**config.mk**
```make
export PLATFORM = ihp-sg13g2
export DESIGN_NAME = byte_stream_packer
export DESIGN_NICKNAME = d
export VERILOG_FILES = /design/src/rtl/byte_stream_packer.sv
export SDC_FILE = /design/constraint.sdc
export NUM_CORES = 1
export LEC_CHECK = 0
export BUFFER_PORTS_ARGS = -buffer_cell sg13g2_buf_4
export CORE_ASPECT_RATIO = 0.5
export CORE_UTILIZATION = 25
export DETAILED_ROUTE_END_ITERATION = 10
export GPL_TIMING_DRIVEN = 0
export PLACE_DENSITY_LB_ADDON = 0.08
export SLEW_MARGIN = 15
export SYNTH_ARGS = -nofsm -noshare
export SYNTH_HDL_FRONTEND = slang
export SYNTH_SLANG_ARGS = --single-unit
```
**constraint.sdc**
```tcl
create_clock -name CLK -period 1.65 [get_ports CLK]
set_clock_uncertainty 0.05 [all_clocks]
set_input_delay 0.165 -clock CLK [delete_from_list [all_inputs] [get_ports CLK]]
set_output_delay 0.165 -clock CLK [all_outputs]
set_load 0.05 [all_outputs]
```
**src/rtl/byte_stream_packer.sv**
```systemverilog
// Byte-lane stream packer: gathers LANES-byte beats into a SIZE_IN_BYTES-byte
// word (sequential or addressed placement), tracks which bytes were written,
// and hands finished words to a one-word valid/ready output buffer so the
// next word can be assembled while the current one drains.
module byte_stream_packer #(
    parameter int SIZE_IN_BYTES = 12,
    parameter int BYTE_NUM_SIZE = 16,
    parameter int LANES         = 1
) (
    input  logic                       CLK,
    input  logic                       ARESET,
    input  logic                       IN_VALID,
    output logic                       IN_READY,
    input  logic [LANES*8-1:0]         IN_DATA,
    input  logic                       IN_MODE,
    input  logic [BYTE_NUM_SIZE-1:0]   IN_BYTE_NUM,
    input  logic                       IN_LAST,
    output logic                       OUT_VALID,
    input  logic                       OUT_READY,
    output logic [SIZE_IN_BYTES*8-1:0] OUT_VALUE,
    output logic [SIZE_IN_BYTES-1:0]   OUT_BYTE_MASK,
    output logic                       ERR_RANGE
);

    localparam int PTR_W = $clog2(SIZE_IN_BYTES + 1);
    // One extra bit so base + LANES never wraps (LANES <= SIZE < 2**BYTE_NUM_SIZE).
    localparam int BW = BYTE_NUM_SIZE + 1;
    localparam logic [BW-1:0] SIZE_W  = BW'(SIZE_IN_BYTES);
    localparam logic [BW-1:0] LANES_W = BW'(LANES);

    typedef enum logic {FILL, HOLD} state_t;

    state_t                     state_reg, state_next;
    logic [SIZE_IN_BYTES*8-1:0] asm_reg, asm_next;
    logic [SIZE_IN_BYTES-1:0]   amask_reg, amask_next;
    logic [PTR_W-1:0]           ptr_reg, ptr_next;
    logic [SIZE_IN_BYTES*8-1:0] out_value_reg, out_value_next;
    logic [SIZE_IN_BYTES-1:0]   out_mask_reg, out_mask_next;
    logic                       out_valid_reg, out_valid_next;
    logic                       err_reg, err_next;

    logic [BW-1:0]              base;
    logic [BW-1:0]              end_idx;
    logic                       overflow;
    logic                       commit_beat;
    logic                       accept;
    logic                       can_xfer;
    logic [SIZE_IN_BYTES*8-1:0] merged_word;
    logic [SIZE_IN_BYTES-1:0]   merged_mask;

    assign IN_READY      = (state_reg == FILL) && !ARESET;
    assign OUT_VALID     = out_valid_reg;
    assign OUT_VALUE     = out_value_reg;
    assign OUT_BYTE_MASK = out_mask_reg;
    assign ERR_RANGE     = err_reg;

    assign accept   = IN_VALID && IN_READY;
    assign can_xfer = !out_valid_reg || OUT_READY;

    // Byte index of lane 0, the index just past the last lane, and whether any lane falls off the word.
    assign base        = IN_MODE ? {1'b0, IN_BYTE_NUM} : BW'(ptr_reg);
    assign end_idx     = base + LANES_W;
    assign overflow    = end_idx > SIZE_W;
    assign commit_beat = IN_LAST || (!IN_MODE && (end_idx == SIZE_W));

    // Per output byte: pick the lane that lands on it (if any), else keep the assembled byte.
    genvar gi;
    generate
        for (gi = 0; gi < SIZE_IN_BYTES; gi++) begin : g_byte
            logic [7:0] byte_val;
            logic       byte_hit;

            // Lane-to-byte steering for this byte position.
            always_comb begin
                byte_val = asm_reg[gi*8 +: 8];
                byte_hit = 1'b0;
                for (int k = 0; k < LANES; k++) begin
                    if (base + BW'(k) == BW'(gi)) begin
                        byte_val = IN_DATA[k*8 +: 8];
                        byte_hit = 1'b1;
                    end
                end
            end

            assign merged_word[gi*8 +: 8] = byte_val;
            assign merged_mask[gi]        = amask_reg[gi] | byte_hit;
        end
    endgenerate

    // Next-state: assembly, commit to the output buffer, and drain handling.
    always_comb begin
        state_next     = state_reg;
        asm_next       = asm_reg;
        amask_next     = amask_reg;
        ptr_next       = ptr_reg;
        out_value_next = out_value_reg;
        out_mask_next  = out_mask_reg;
        out_valid_next = out_valid_reg && !OUT_READY;
        err_next       = err_reg;

        case (state_reg)
            FILL: begin
                if (accept) begin
                    if (overflow) begin
                        err_next = 1'b1;
                    end
                    if (commit_beat) begin
                        if (can_xfer) begin
                            out_value_next = merged_word;
                            out_mask_next  = merged_mask;
                            out_valid_next = 1'b1;
                            asm_next       = '0;
                            amask_next     = '0;
                        end else begin
                            // Buffer still occupied: park the finished word in the assembly registers.
                            asm_next   = merged_word;
                            amask_next = merged_mask;
                            state_next = HOLD;
                        end
                        ptr_next = '0;
                    end else begin
                        asm_next   = merged_word;
                        amask_next = merged_mask;
                        ptr_next   = overflow ? PTR_W'(SIZE_W) : PTR_W'(end_idx);
                    end
                end
            end
            HOLD: begin
                if (can_xfer) begin
                    out_value_next = asm_reg;
                    out_mask_next  = amask_reg;
                    out_valid_next = 1'b1;
                    asm_next       = '0;
                    amask_next     = '0;
                    ptr_next       = '0;
                    state_next     = FILL;
                end
            end
            default: state_next = FILL;
        endcase
    end

    // State registers with synchronous reset that discards any partial or pending word.
    always_ff @(posedge CLK) begin
        if (ARESET) begin
            state_reg     <= FILL;
            asm_reg       <= '0;
            amask_reg     <= '0;
            ptr_reg       <= '0;
            out_value_reg <= '0;
            out_mask_reg  <= '0;
            out_valid_reg <= 1'b0;
            err_reg       <= 1'b0;
        end else begin
            state_reg     <= state_next;
            asm_reg       <= asm_next;
            amask_reg     <= amask_next;
            ptr_reg       <= ptr_next;
            out_value_reg <= out_value_next;
            out_mask_reg  <= out_mask_next;
            out_valid_reg <= out_valid_next;
            err_reg       <= err_next;
        end
    end

endmodule
```
# ---- Word-level counts from Yosys, hierarchy flattened
# Index checks and enable logic that the tools add are counted.
# W data, S select, Z words.
dict set report word_totals {
  reg_bits 223
  in_bits 30
  out_inout_bits 111
  elab_cells 111
}
dict set report op_classes {
  n_addsub 1
  magnitude_cmp 1
  n_eq_ne 16
  mux 58
  bitwise 13
  n_reduce_logical 14
}
# operator n
set ops {}
lappend ops {{$mux W96} 8}
lappend ops {{$pmux W96 S2} 2}
lappend ops {{$mux W12} 8}
lappend ops {{$mux W8} 12}
lappend ops {{$eq A16 B3 Y1 const B} 4}
lappend ops {{$eq A16 B4 Y1 const B} 4}
lappend ops {{$pmux W12 S2} 2}
lappend ops {{$eq A16 B2 Y1 const B} 2}
lappend ops {{$mux W1} 18}
lappend ops {{$add A16 B1 Y17 const B} 1}
lappend ops {{$eq A17 B4 Y1 const B} 1}
lappend ops {{$gt A17 B4 Y1 const B} 1}
lappend ops {{$logic_not A17 Y1} 1}
lappend ops {{$eq A16 B1 Y1 const B} 1}
lappend ops {{$mux W16} 1}
lappend ops {{$mux W4} 4}
lappend ops {{$or A1 B1 Y1} 12}
lappend ops {{$pmux W4 S2} 1}
lappend ops {{$ne A2 B2 Y1 const B} 3}
lappend ops {{$logic_and A1 B1 Y1} 4}
lappend ops {{$logic_not A1 Y1} 4}
lappend ops {{$pmux W1 S2} 2}
lappend ops {{$reduce_and A4 Y1} 1}
lappend ops {{$reduce_and A3 Y1} 1}
lappend ops {{other kinds (4)} 5}

# ---- Depth between registers and ports, before layout
# Gate-level depths: netlist of run 1.
dict set report depth {
  word_depth 8
  mapped_depth 10
  mapped_depth_nobuf 6
}

# ---- Worst setup path after synthesis of run 1
# OpenSTA, ideal clock, no wires.
dict set report synth_path {
  path_type {in2reg}
  from {input IN_MODE}
  to {register out_value_reg[24] (netlist: OUT_VALUE[24])}
  setup_ps 118
  arrival_ps 1182
  required_ps 1482
  setup_slack_ps 300
  path_stages 9
  n_path_buf 3
  path_cell_list {buf_16 -> buf_16 -> and3_1 -> nand4_1 -> a221oi_1 -> buf_8 -> mux2_1 -> a22oi_1 -> inv_1}
}
dict set report synth_between {
  elab_chain_len 7
  word_cells_on_any_way 14
  classes_between {add/sub: 1; eq/ne: 3; mux: 6; reduce/logical: 4}
}
# item line
set synth_lines {}
lappend synth_lines {{start: declaration} 15} ;# input logic IN_MODE,
lappend synth_lines {{$mux W16} 61} ;# assign base = IN_MODE ? {1'b0, IN_BYTE_NUM} : BW'(ptr_reg);
lappend synth_lines {{$add A16 B1 Y17 or $eq A16 B2 Y1 (tied branches)} {62, 78}}
lappend synth_lines {{$eq A17 B4 Y1 or $mux W8 (tied branches)} {64, 78}}
lappend synth_lines {{$logic_and A1 B1 Y1 or $mux W96 (tied branches)} {64, 108}}
lappend synth_lines {{$logic_or A1 B1 Y1 or $mux W96 (tied branches)} {64, 107}}
lappend synth_lines {{$ne A2 B2 Y1 (no source line) or $mux W96 (tied branches)} -}
lappend synth_lines {{$reduce_and A4 Y1 (no source line) or $pmux W96 S2 (tied branches)} -}
lappend synth_lines {{end signal: assignment} 159} ;# out_value_reg <= out_value_next;
lappend synth_lines {{end: declaration} 37} ;# logic [SIZE_IN_BYTES*8-1:0] out_value_reg, out_value_next;
# Several ways; a longest one is shown, not always the timed one. The select of a mux whose other input is x is not followed.
# A chain may end at the register's enable or synchronous reset.

# ---- Worst setup path in the final report of run 1
dict set report layout_path {
  from {register ptr_reg[3]}
  to {register out_value_reg[43] (netlist: OUT_VALUE[43])}
}
dict set report layout_between {
  elab_chain_len 7
  word_cells_on_any_way 13
  classes_between {add/sub: 1; eq/ne: 3; mux: 6; reduce/logical: 3}
}
# item line
set layout_lines {}
lappend layout_lines {{start: declaration} 36} ;# logic [PTR_W-1:0] ptr_reg, ptr_next;
lappend layout_lines {{start signal: assignment} 158} ;# ptr_reg <= ptr_next;
lappend layout_lines {{$mux W16 *} 61}
lappend layout_lines {{$add A16 B1 Y17 or $eq A16 B3 Y1 (tied branches)} {62, 78}}
lappend layout_lines {{$eq A17 B4 Y1 or $mux W8 (tied branches)} {64, 78}}
lappend layout_lines {{$logic_and A1 B1 Y1 or $mux W96 (tied branches)} {64, 108}}
lappend layout_lines {{$logic_or A1 B1 Y1 or $mux W96 (tied branches)} {64, 107}}
lappend layout_lines {{$ne A2 B2 Y1 (no source line) or $mux W96 (tied branches)} -}
lappend layout_lines {{$reduce_and A4 Y1 (no source line) or $pmux W96 S2 (tied branches)} -}
# Mark *: on every way between the ends. The rest lies on a longest branch, timed or not. The select of a mux whose other input is x is not followed.

==> impl_metrics.tcl, run 1 <==
set metrics [dict create \
    netlist_area_mm2 0.02056 \
    cp_slowest_cell "dfrbpq_2" \
    holdPathEnd "state_reg" \
    post-route-util_pct 34.81 \
    cts_hold_buf 0 \
    grt_pass1_vias 10238 \
    cpMostUsedCell "buf_2" \
    period_minus_slack_ns 1.606 \
    clk_path_buf_depth 3 \
    grt_antenna_before_repair 0 \
    critPathLaunchType "flop" \
    htreeDepth 2 \
    synth_cell_types 32 \
    yosys_warnings 1 \
    maxCapViolCount 0 \
    critPathKind "flop to flop" \
    grt-ovfl-total 0 \
    setup_viol 0 \
    grt_pass1_wl_um 88470 \
    metal2Wirelength_um 31300 \
    slew_violations 0 \
    clk_pin_slew_ns 0.03 \
    first_iter_violations 299 \
    min_path_cells 3 \
    place_ws_ns -0.6480 \
    vias_per_cell 5.529 \
    drt-pass1-iter-count 4 \
    slowest_delay_ns 0.19 \
    clock-sinks 223 \
    p_per_area_mw_per_mm2 472.6 \
    route.vias.total 9388 \
    synth_cells 1189 \
    pin_count 141 \
    core_region_area_mm2 0.08116 \
    place.gp.congestion 0.4654 \
    hp-start "OUT_READY" \
    ant_nets 0 \
    cts_root_buf "buf_16" \
    initial_core_util_pct 25.33 \
    status "complete, no violations" \
    drv_fanout 0 \
    timing.rr.start "ptr_reg[3]" \
    crit_chain "nor2b_2, and4_1, o21ai_1, buf_2, buf_2, buf_8, buf_2, buf_2, nor3_1, nor4_2" \
    drive_above_1_share_pct 30.33 \
    grt_max_degree 9 \
    reg2reg_depth 10 \
    wl_metal3_um 30290 \
    period_share_pct 97.35 \
    insertion_delay_ns 0.26 \
    max_slew_margin_pct 84.04 \
    syn_to_final_growth_pct 37.40 \
    hold_viol_final 0 \
    rrSetupSlack_ns 0.04 \
    synthFlopType "dfrbpq_1" \
    metal4_length_um 607 \
    fillerInstances 5244 \
    layout.nets 1729 \
    synth_seq_area_share_pct 53.14 \
    hold_path.class "input pin to flop" \
    cts_tree "done" \
    synth_seq_cells 223 \
    max_freq_mhz 622.6 \
    rsz0062_at_grt "true" \
    regToRegEndpoint "OUT_VALUE[43]" \
    die_h_um 237.8 \
    numCtsBuffers 33 \
    antennaDiodeCount 0 \
    wire_per_inst_um 36.63 \
    ir_drop_mv 8.491 \
    nWellTaps 0 \
    crit_arrival_ns 1.68 \
    grt_usage_pct 7.635 \
    rows 53 \
    power.leakage_nw 3479 \
    endpoint_kind "flop" \
    die_area_mm2 0.1048 \
    setup_slack_ns 0.04377 \
    wl_um 62200 \
    syn_area_per_cell_um2 17.29 \
    cp_data_required_time_ns 1.72 \
    die_w_um 440.6 \
    dp_hpwl_um 48420 \
    worst_slew_pin_slew_ns 0.4002 \
    worst-path-max-fanout 8 \
    portBuffers 130 \
    remaining_drc_errors 0 \
]
==> cells by family (layout without fill, tap and decap cells) <==
group | Yosys count | count (layout) | share of synthesized area (%)
simple gates | 622 | 622 | 29.44
flops | 223 | 223 | 53.14
buf+inv | 159 | 446 | 7.634
compound gates | 158 | 158 | 7.470
mux | 25 | 25 | 2.206
other cells | 1 | 223 | 0.03530
xor+xnor | 1 | 1 | 0.07061
==> through the flow <==
stage          TNS, ns  cells  hold WS [ns]  instance area, um^2  power, mW
6_report             0   1698       0.07314                28250      13.35
3_5_place_dp    -72.54   1635        0.2320                24740      8.638
2_1_floorplan        0   1411        0.2170                22170      8.186
5_1_grt         -4.149   1698       0.03652                28250      13.77
4_1_cts              0   1673       0.02815                27010      13.34
3_3_place_gp    -2.934   1541        0.2322                24060      8.573
==> repair_timing <==
item | CTS | global route
pin swaps | 6 | 71
setup buffers | 6 | 25
endpoints found under the setup margin | 190 | 176
resized for setup | 140 | 143
gates cloned | 0 | 0
==> cell usage after synthesis, types with 14 or more instances <==
cell,n,share of area [%]
nor4_2,75,7.9
mux2_1,25,2.2
a21oi_1,113,5.0
nand2_2,21,1.1
nand2_1,181,6.4
dfrbpq_1,223,53
nand2b_1,18,0.79
buf_8,14,1.6
nor3_1,99,4.4
inv_1,40,1.1
and2_1,20,0.88
nor2_1,162,5.7
nand3_1,26,1.1
a22oi_1,30,1.6
buf_1,41,1.4
buf_2,49,2.2
==> worst max-delay path, delay by kind of cell, from the launching register on <==
kind,cells,cell delay [ns]
buf+inv,5,0.56
compound gates,1,0.11
flops,1,0.19
simple gates,4,0.56
==> how the worst max path moves through the flow <==
stage                     from  slack (ns)          endpoint
floorplan              IN_MODE        0.30     OUT_VALUE[24]
global placement    ptr_reg[3]       -0.16  OUT_BYTE_MASK[3]
detailed placement   state_reg       -0.65  OUT_BYTE_MASK[4]
CTS                 ptr_reg[3]       0.001     OUT_VALUE[84]
global route        ptr_reg[3]        -0.1     OUT_VALUE[77]
finish              ptr_reg[3]        0.04     OUT_VALUE[43]
==> final cells by class <==
class | instances | area, um^2 | area share (%)
timing repair buffer | 255 | 3774 | 13.36
clock inverter | 1 | 5.443 | 0.01927
tie | 223 | 1618 | 5.729
clock buffer | 33 | 1497 | 5.299
buffer | 117 | 1698 | 6.012
inverter | 40 | 219.5 | 0.7772
multi-input combinational | 806 | 8504 | 30.10
sequential | 223 | 10930 | 38.70
==> power by group <==
part           internal [mW]  switching, mW
registers               7.48         0.0485
clock network           2.91           1.70
logic                  0.463          0.745
total                   10.9           2.50
==> routing by layer <==
metal / share of wire [%] / GRT usage [%]
Metal2: 50 / 16.96
Metal3: 49 / 13.81
Metal4: 0.98 / 0
Metal5: 0.013 / 0
==> cell usage in the layout (no fill, tap or decap) <==
cell | synthesis | layout
buf_16 | 2 | 46
nor2b_2 | 1 | 2
a22oi_1 | 30 | 30
buf_8 | 14 | 65
buf_1 | 41 | 92
nand3_1 | 26 | 26
nand3b_1 | 4 | 4
buf_2 | 49 | 46
nor2b_1 | 4 | 3
and2_1 | 20 | 20
buf_4 | 13 | 156
and3_1 | 1 | 1
and4_1 | 1 | 1
a21oi_1 | 113 | 113
nand4_1 | 2 | 2
dfrbpq_2 | 0 | 4
nand2_1 | 181 | 181
xnor2_1 | 1 | 1
or2_1 | 3 | 3
tiehi | 1 | 223
inv_1 | 40 | 40
nor2_1 | 162 | 92
nand2_2 | 21 | 21
dfrbpq_1 | 223 | 219
a221oi_1 | 8 | 8
nor3_1 | 99 | 73
nor4_2 | 75 | 75
a21oi_2 | 1 | 1
mux2_1 | 25 | 25
nand2b_1 | 18 | 18
o21ai_1 | 6 | 6
nor2_2 | 2 | 72
inv_2 | 0 | 1
nor3_2 | 0 | 26
or3_1 | 2 | 2
No activity file was read; power rests on OpenSTA's default activity.
==> inputs of run 2 (changes only) <==
- CORE_ASPECT_RATIO: 0.5 -> default
==> impl_metrics.tcl, run 2 (same netlist as run 1, synthesis figures left out) <==
set metrics [dict create \
    grt-ovfl-total 0 \
    period_minus_slack_ns 1.652 \
    setup_viol 1 \
    htreeDepth 2 \
    grt_use_metal2_pct 18.05 \
    route.vias.total 9462 \
    grt_use_metal4_pct 0.06577 \
    drive_above_1_share_pct 29.53 \
    max_slew_margin_pct 84.11 \
    crit_buf_inv 5 \
    die_w_um 321.8 \
    final_common_cell "tiehi" \
    fin_total_pwr_mw 13.29 \
    initial_core_util_pct 25.35 \
    nWellTaps 0 \
    drt-pass1-iter-count 4 \
    grt_usage_pct 7.654 \
    syn_to_final_growth_pct 35.30 \
    worst_slew_pin_slew_ns 0.3984 \
    internal-power_mw 10.81 \
    pin_count 141 \
    insertion_delay_ns 0.27 \
    vias_per_cell 5.589 \
    pwr-share-seq_pct 56.6 \
    critPathKind "flop to flop" \
    first_iter_violations 435 \
    remaining_drc_errors 0 \
    wl_um 60130 \
    switching_power_mw 2.473 \
    p_comb_share_pct 8.6 \
    hold_viol_final 0 \
    clock-sinks 223 \
    cp_data_required_time_ns 1.73 \
    power.leakage_nw 3482 \
    portBuffers 130 \
    ir_drop_mv 13.94 \
    final_cell_mix "tiehi (223), dfrbpq_1 (220), nand2_1 (179), buf_4 (166), a21oi_1 (113)" \
    cts_tree "done" \
    worst-path-max-fanout 8 \
    cts_hold_buf 0 \
    gr-max-usage-layer "Metal2" \
    maxCapViolCount 0 \
    place.gp.congestion 0.4837 \
    slew_violations 0 \
    min_path_cells 3 \
    p_sw_share_pct 18.61 \
    multi_input_area_mm2 0.008471 \
    slowest_delay_ns 0.21 \
    clk_path_buf_depth 3 \
    cts_root_buf "buf_16" \
    grt_pass1_wl_um 85740 \
    layout.nets 1724 \
    numCtsBuffers 33 \
    rows 75 \
    clk_pin_slew_ns 0.02 \
    reg2reg_depth 11 \
    grt_antenna_before_repair 0 \
    cp_slowest_cell "a221oi_1" \
    placed_cell_area_mm2 0.02474 \
    crit_arrival_ns 1.73 \
    wire_per_inst_um 35.52 \
    die_h_um 321.8 \
    failed_checks "setup timing" \
    clkPwrFrac_pct 34.8 \
    fillerInstances 5290 \
    endpoint_kind "flop" \
    ant_nets 0 \
    critPathLaunchType "flop" \
    fin_area_mm2 0.02782 \
    grt_pass1_vias 10199 \
    hold_path.class "input pin to flop" \
    max_freq_mhz 605.4 \
    regArea_mm2 0.01093 \
    critPathTopFamily "buffers and inverters" \
    cp.depth 11 \
    setup_slack_ns -0.001773 \
    crit_chain "nor2b_2, nand4_1, a221oi_1, buf_2, buf_8, buf_16, nand2b_1, buf_8, buf_16, nor2_1, nor4_2" \
    place_ws_ns -0.6375 \
    dp_hpwl_um 46510 \
    grt_max_degree 9 \
    period_share_pct 100.1 \
    drv_fanout 0 \
    rsz0062_at_grt "true" \
    status "finished with violations" \
    core_region_area_mm2 0.08110 \
    use_metal3_pct 12.92 \
    p_per_area_mw_per_mm2 477.7 \
    die_area_mm2 0.1035 \
    antennaDiodeCount 0 \
    hold_ws_ns 0.07198 \
]
run 2: cell count changes in the layout (fill, tap and decap cells not counted):
cell      previous run  this run
buf_1               92        96
buf_16              46        45
buf_2               46        53
buf_4              156       166
buf_8               65        40
dfrbpq_1           219       220
dfrbpq_2             4         3
nand2_1            181       179
nand2_2             21        23
nor2_1              92        95
nor2_2              72        69
nor3_1              73        77
nor3_2              26        22
run 2: repair_timing:
| action | CTS | global route |
|---|---|---|
| resized for setup | 119 | 123 |
| pin swaps | 7 | 35 |
| cloned | 0 | 0 |
| setup endpoints to repair | 199 | 184 |
| setup buffers | 4 | 22 |
run 2: path summary, 6_finish.rpt:
kind                      from            end  slack (ns)
setup reg to reg    ptr_reg[3]  OUT_VALUE[75]      -0.002
setup / recovery    ptr_reg[3]  OUT_VALUE[75]      -0.002
hold reg to reg   amask_reg[2]   amask_reg[2]        0.24
hold / removal       OUT_READY      state_reg        0.07
run 2: area by class of cell:
| class | instances | area share, % |
|---|---|---|
| Clock inverter | 1 | 0.01957 |
| Inverter | 40 | 0.7892 |
| Timing Repair Buffer | 250 | 12.53 |
| Sequential cell | 223 | 39.29 |
| Clock buffer | 33 | 5.381 |
| Tie cell | 223 | 5.818 |
| Buffer | 117 | 5.714 |
| Multi-Input combinational cell | 806 | 30.45 |
run 2: per-layer routing:
metal | routed length, um | up-vias
Metal5 | 7 | -
Metal4 | 571 | 2
Metal3 | 27360 | 89
Metal2 | 32190 | 4382
Metal1 | - | 4989
run 2: per-stage QoR:
stage | instances | util [%] | TNS, ns
after detailed placement | 1635 | 30.50 | -69.81
after floorplan | 1411 | - | 0
after global placement | 1541 | 29.66 | -1.056
final | 1693 | 34.30 | -0.001773
after global routing | 1693 | 34.30 | -6.467
after CTS | 1671 | 33.10 | 0
run 2: power by group through the flow:
stage | Sequential (mW) | Clock, mW | Combinational (mW)
finish | 7.53 | 4.62 | 1.14
global route | 7.54 | 4.93 | 1.24
global placement | 7.59 | 0 | 0.991
detailed placement | 7.59 | 0 | 1.04
floorplan | 7.74 | 0 | 0.444
CTS | 7.53 | 4.71 | 1.09
run 2: worst reg2reg max path, stage delays in order, from the launching register on:
cell and delay, ns:
dfrbpq_2 0.19, nor2b_2 0.12, nand4_1 0.19, a221oi_1 0.21
buf_2 0.17, buf_8 0.11, buf_16 0.08, nand2b_1 0.08
buf_8 0.10, buf_16 0.08, nor2_1 0.09, nor4_2 0.05
==> inputs of run 3 (changes only) <==
--- a/config.mk
+++ b/config.mk
@@ -12,2 +12,4 @@
 export PLACE_DENSITY_LB_ADDON = 0.08
+export SKIP_CTS_REPAIR_TIMING = 1
+export SKIP_LAST_GASP = 1
 export SLEW_MARGIN = 15
==> constraint.sdc (replaced) <==
create_clock -name CLK -period 1.65 [get_ports CLK]
set_clock_uncertainty 0.05 [all_clocks]
set_input_delay 0.33 -clock CLK [delete_from_list [all_inputs] [get_ports CLK]]
set_output_delay 0.33 -clock CLK [all_outputs]
set_load 0.05 [all_outputs]
==> impl_metrics.tcl, run 3 (same netlist as run 1, synthesis figures left out) <==
set metrics [dict create \
    status "complete, no violations" \
    critPathTopFamily "simple AND/OR/NAND/NOR gates" \
    wl_metal3_um 27500 \
    drt-pass1-iter-count 4 \
    clk_pin_slew_ns 0.02 \
    pin_count 141 \
    drv_fanout 0 \
    maxCapViolCount 0 \
    die_w_um 321.8 \
    hp-start "OUT_READY" \
    grt_antenna_before_repair 0 \
    worst-path-max-fanout 8 \
    p_comb_share_pct 8.6 \
    grt_max_degree 9 \
    period_minus_slack_ns 1.602 \
    rows 75 \
    power.leakage_nw 3479 \
    layout.nets 1731 \
    cts_root_buf "buf_16" \
    crit_chain "buf_4, nor4_2, nand3_1, buf_8, a221oi_1, buf_4, and2_1, buf_8, buf_4, nor3_1, nor4_2" \
    final_common_cell "tiehi" \
    route.vias.total 9515 \
    switching_power_mw 2.476 \
    setup_viol 0 \
    rrSetupSlack_ns 0.05 \
    crit_arrival_ns 1.67 \
    pwr-share-seq_pct 56.6 \
    hold_path.class "input pin to flop" \
    fin_area_mm2 0.02802 \
    ant_nets 0 \
    internal-power_mw 10.82 \
    grt_pass1_wl_um 85520 \
    remaining_drc_errors 0 \
    cpMostUsedCell "buf_4" \
    wire_per_inst_um 35.32 \
    crit_buf_inv 5 \
    critPathLaunchType "input pin" \
    min_path_cells 3 \
    endpoint_kind "flop" \
    cp_slowest_cell "nor4_2" \
    grt-ovfl-total 0 \
    rsz0062_at_grt "true" \
    die_area_mm2 0.1035 \
    nWellTaps 0 \
    clkPwrFrac_pct 34.8 \
    dp_hpwl_um 46510 \
    max_slew_margin_pct 83.81 \
    finalSetupTns_ns 0 \
    worst_slew_pin_slew_ns 0.4059 \
    vias_per_cell 5.597 \
    finalNonFillerCells 1700 \
    core_region_area_mm2 0.08110 \
    slew_violations 0 \
    clock-sinks 223 \
    metal2Wirelength_um 31730 \
    drive_above_1_share_pct 29.65 \
    timing.rr.start "ptr_reg[3]" \
    portBuffers 130 \
    antennaDiodeCount 0 \
    insertion_delay_ns 0.27 \
    p_sw_share_pct 18.62 \
    place.gp.congestion 0.4837 \
    dp_cells 1635 \
    htreeDepth 2 \
    ir_drop_mv 9.451 \
    critPathKind "input pin to flop" \
    clk_path_buf_depth 3 \
    holdPathEnd "state_reg" \
    cp_data_required_time_ns 1.72 \
    hold_viol_final 0 \
    initial_core_util_pct 25.35 \
    placed_cell_area_mm2 0.02474 \
    p_per_area_mw_per_mm2 474.6 \
    period_share_pct 97.08 \
    grt_usage_pct 7.633 \
    die_h_um 321.8 \
    numCtsBuffers 33 \
    hold_ws_ns 0.2366 \
    slowest_delay_ns 0.18 \
    wl_um 60040 \
    syn_to_final_growth_pct 36.31 \
    first_iter_violations 393 \
    cts_tree "done" \
    metal4_length_um 811 \
    max_freq_mhz 624.3 \
    grt_pass1_vias 10176 \
    final_cell_mix "tiehi (223), dfrbpq_1 (221), nand2_1 (181), buf_4 (170), a21oi_1 (113)" \
    reg2reg_depth 10 \
    regToRegEndpoint "OUT_VALUE[42]" \
]
==> run 3: cell types whose count changed in the layout (fill, tap and decap cells not counted), moves of 2 or more <==
cell / delta
nand2_1: +2
nor3_1: -4
nor3_2: +4
nor2_2: -2
buf_2: -9
nand2_2: -2
buf_4: +4
buf_8: +10
buf_1: +3
nor2_1: +2
==> run 3: metal layers <==
metal	global-route usage (%)	part of all wire [%]	vias to the layer above
Metal1	-	-	5010
Metal2	17.99	53	4431
Metal3	12.90	46	74
Metal4	0.06577	1.4	0
Metal5	0	0	-
==> run 3: cell type report <==
type / count / area, um^2
fillers: 5259 / 53080
multi-input cells: 806 / 8491
clock inverters: 1 / 5.443
flip-flops and latches: 223 / 10930
plain buffers: 116 / 1584
inverters: 40 / 219.5
tie cells: 223 / 1618
repair buffers: 258 / 3680
clock buffers: 33 / 1497
==> run 3: through the flow <==
stage | total power [mW] | utilization (%) | worst slack [ns]
6_report | 13.30 | 34.55 | 0.04823
5_1_grt | 13.71 | 34.55 | -0.06578
4_1_cts | 13.28 | 32.36 | -0.6453
3_5_place_dp | 8.633 | 30.50 | -0.7576
3_3_place_gp | 8.580 | 29.66 | -0.2539
2_1_floorplan | 8.186 | - | 0.1348
==> run 3: worst max-delay path by stage <==
| stage | cells past startpoint | slack, ns | startpoint | end |
|---|---|---|---|---|
| finish | 11 | 0.05 | IN_BYTE_NUM[7] | OUT_VALUE[84] |
| global route | 11 | -0.07 | ptr_reg[3] | OUT_VALUE[85] |
| CTS | 12 | -0.65 | ptr_reg[3] | asm_reg[90] |
| detailed placement | 13 | -0.76 | IN_MODE | asm_reg[91] |
| global placement | 9 | -0.25 | IN_MODE | OUT_BYTE_MASK[8] |
| floorplan | 9 | 0.13 | IN_MODE | OUT_VALUE[24] |
==> run 3: worst min-delay path, stage by stage <==
cell	delay [ns]
buf_4	0.07
nand2b_1	0.08
nor3_1	0.04
==> run 3: power by group through the flow <==
stage / combinational [mW] / sequential [mW] / clock, mW
floorplan: 0.444 / 7.74 / 0
global placement: 0.991 / 7.59 / 0
detailed placement: 1.04 / 7.59 / 0
CTS: 1.05 / 7.53 / 4.71
global route: 1.25 / 7.54 / 4.93
finish: 1.15 / 7.53 / 4.62
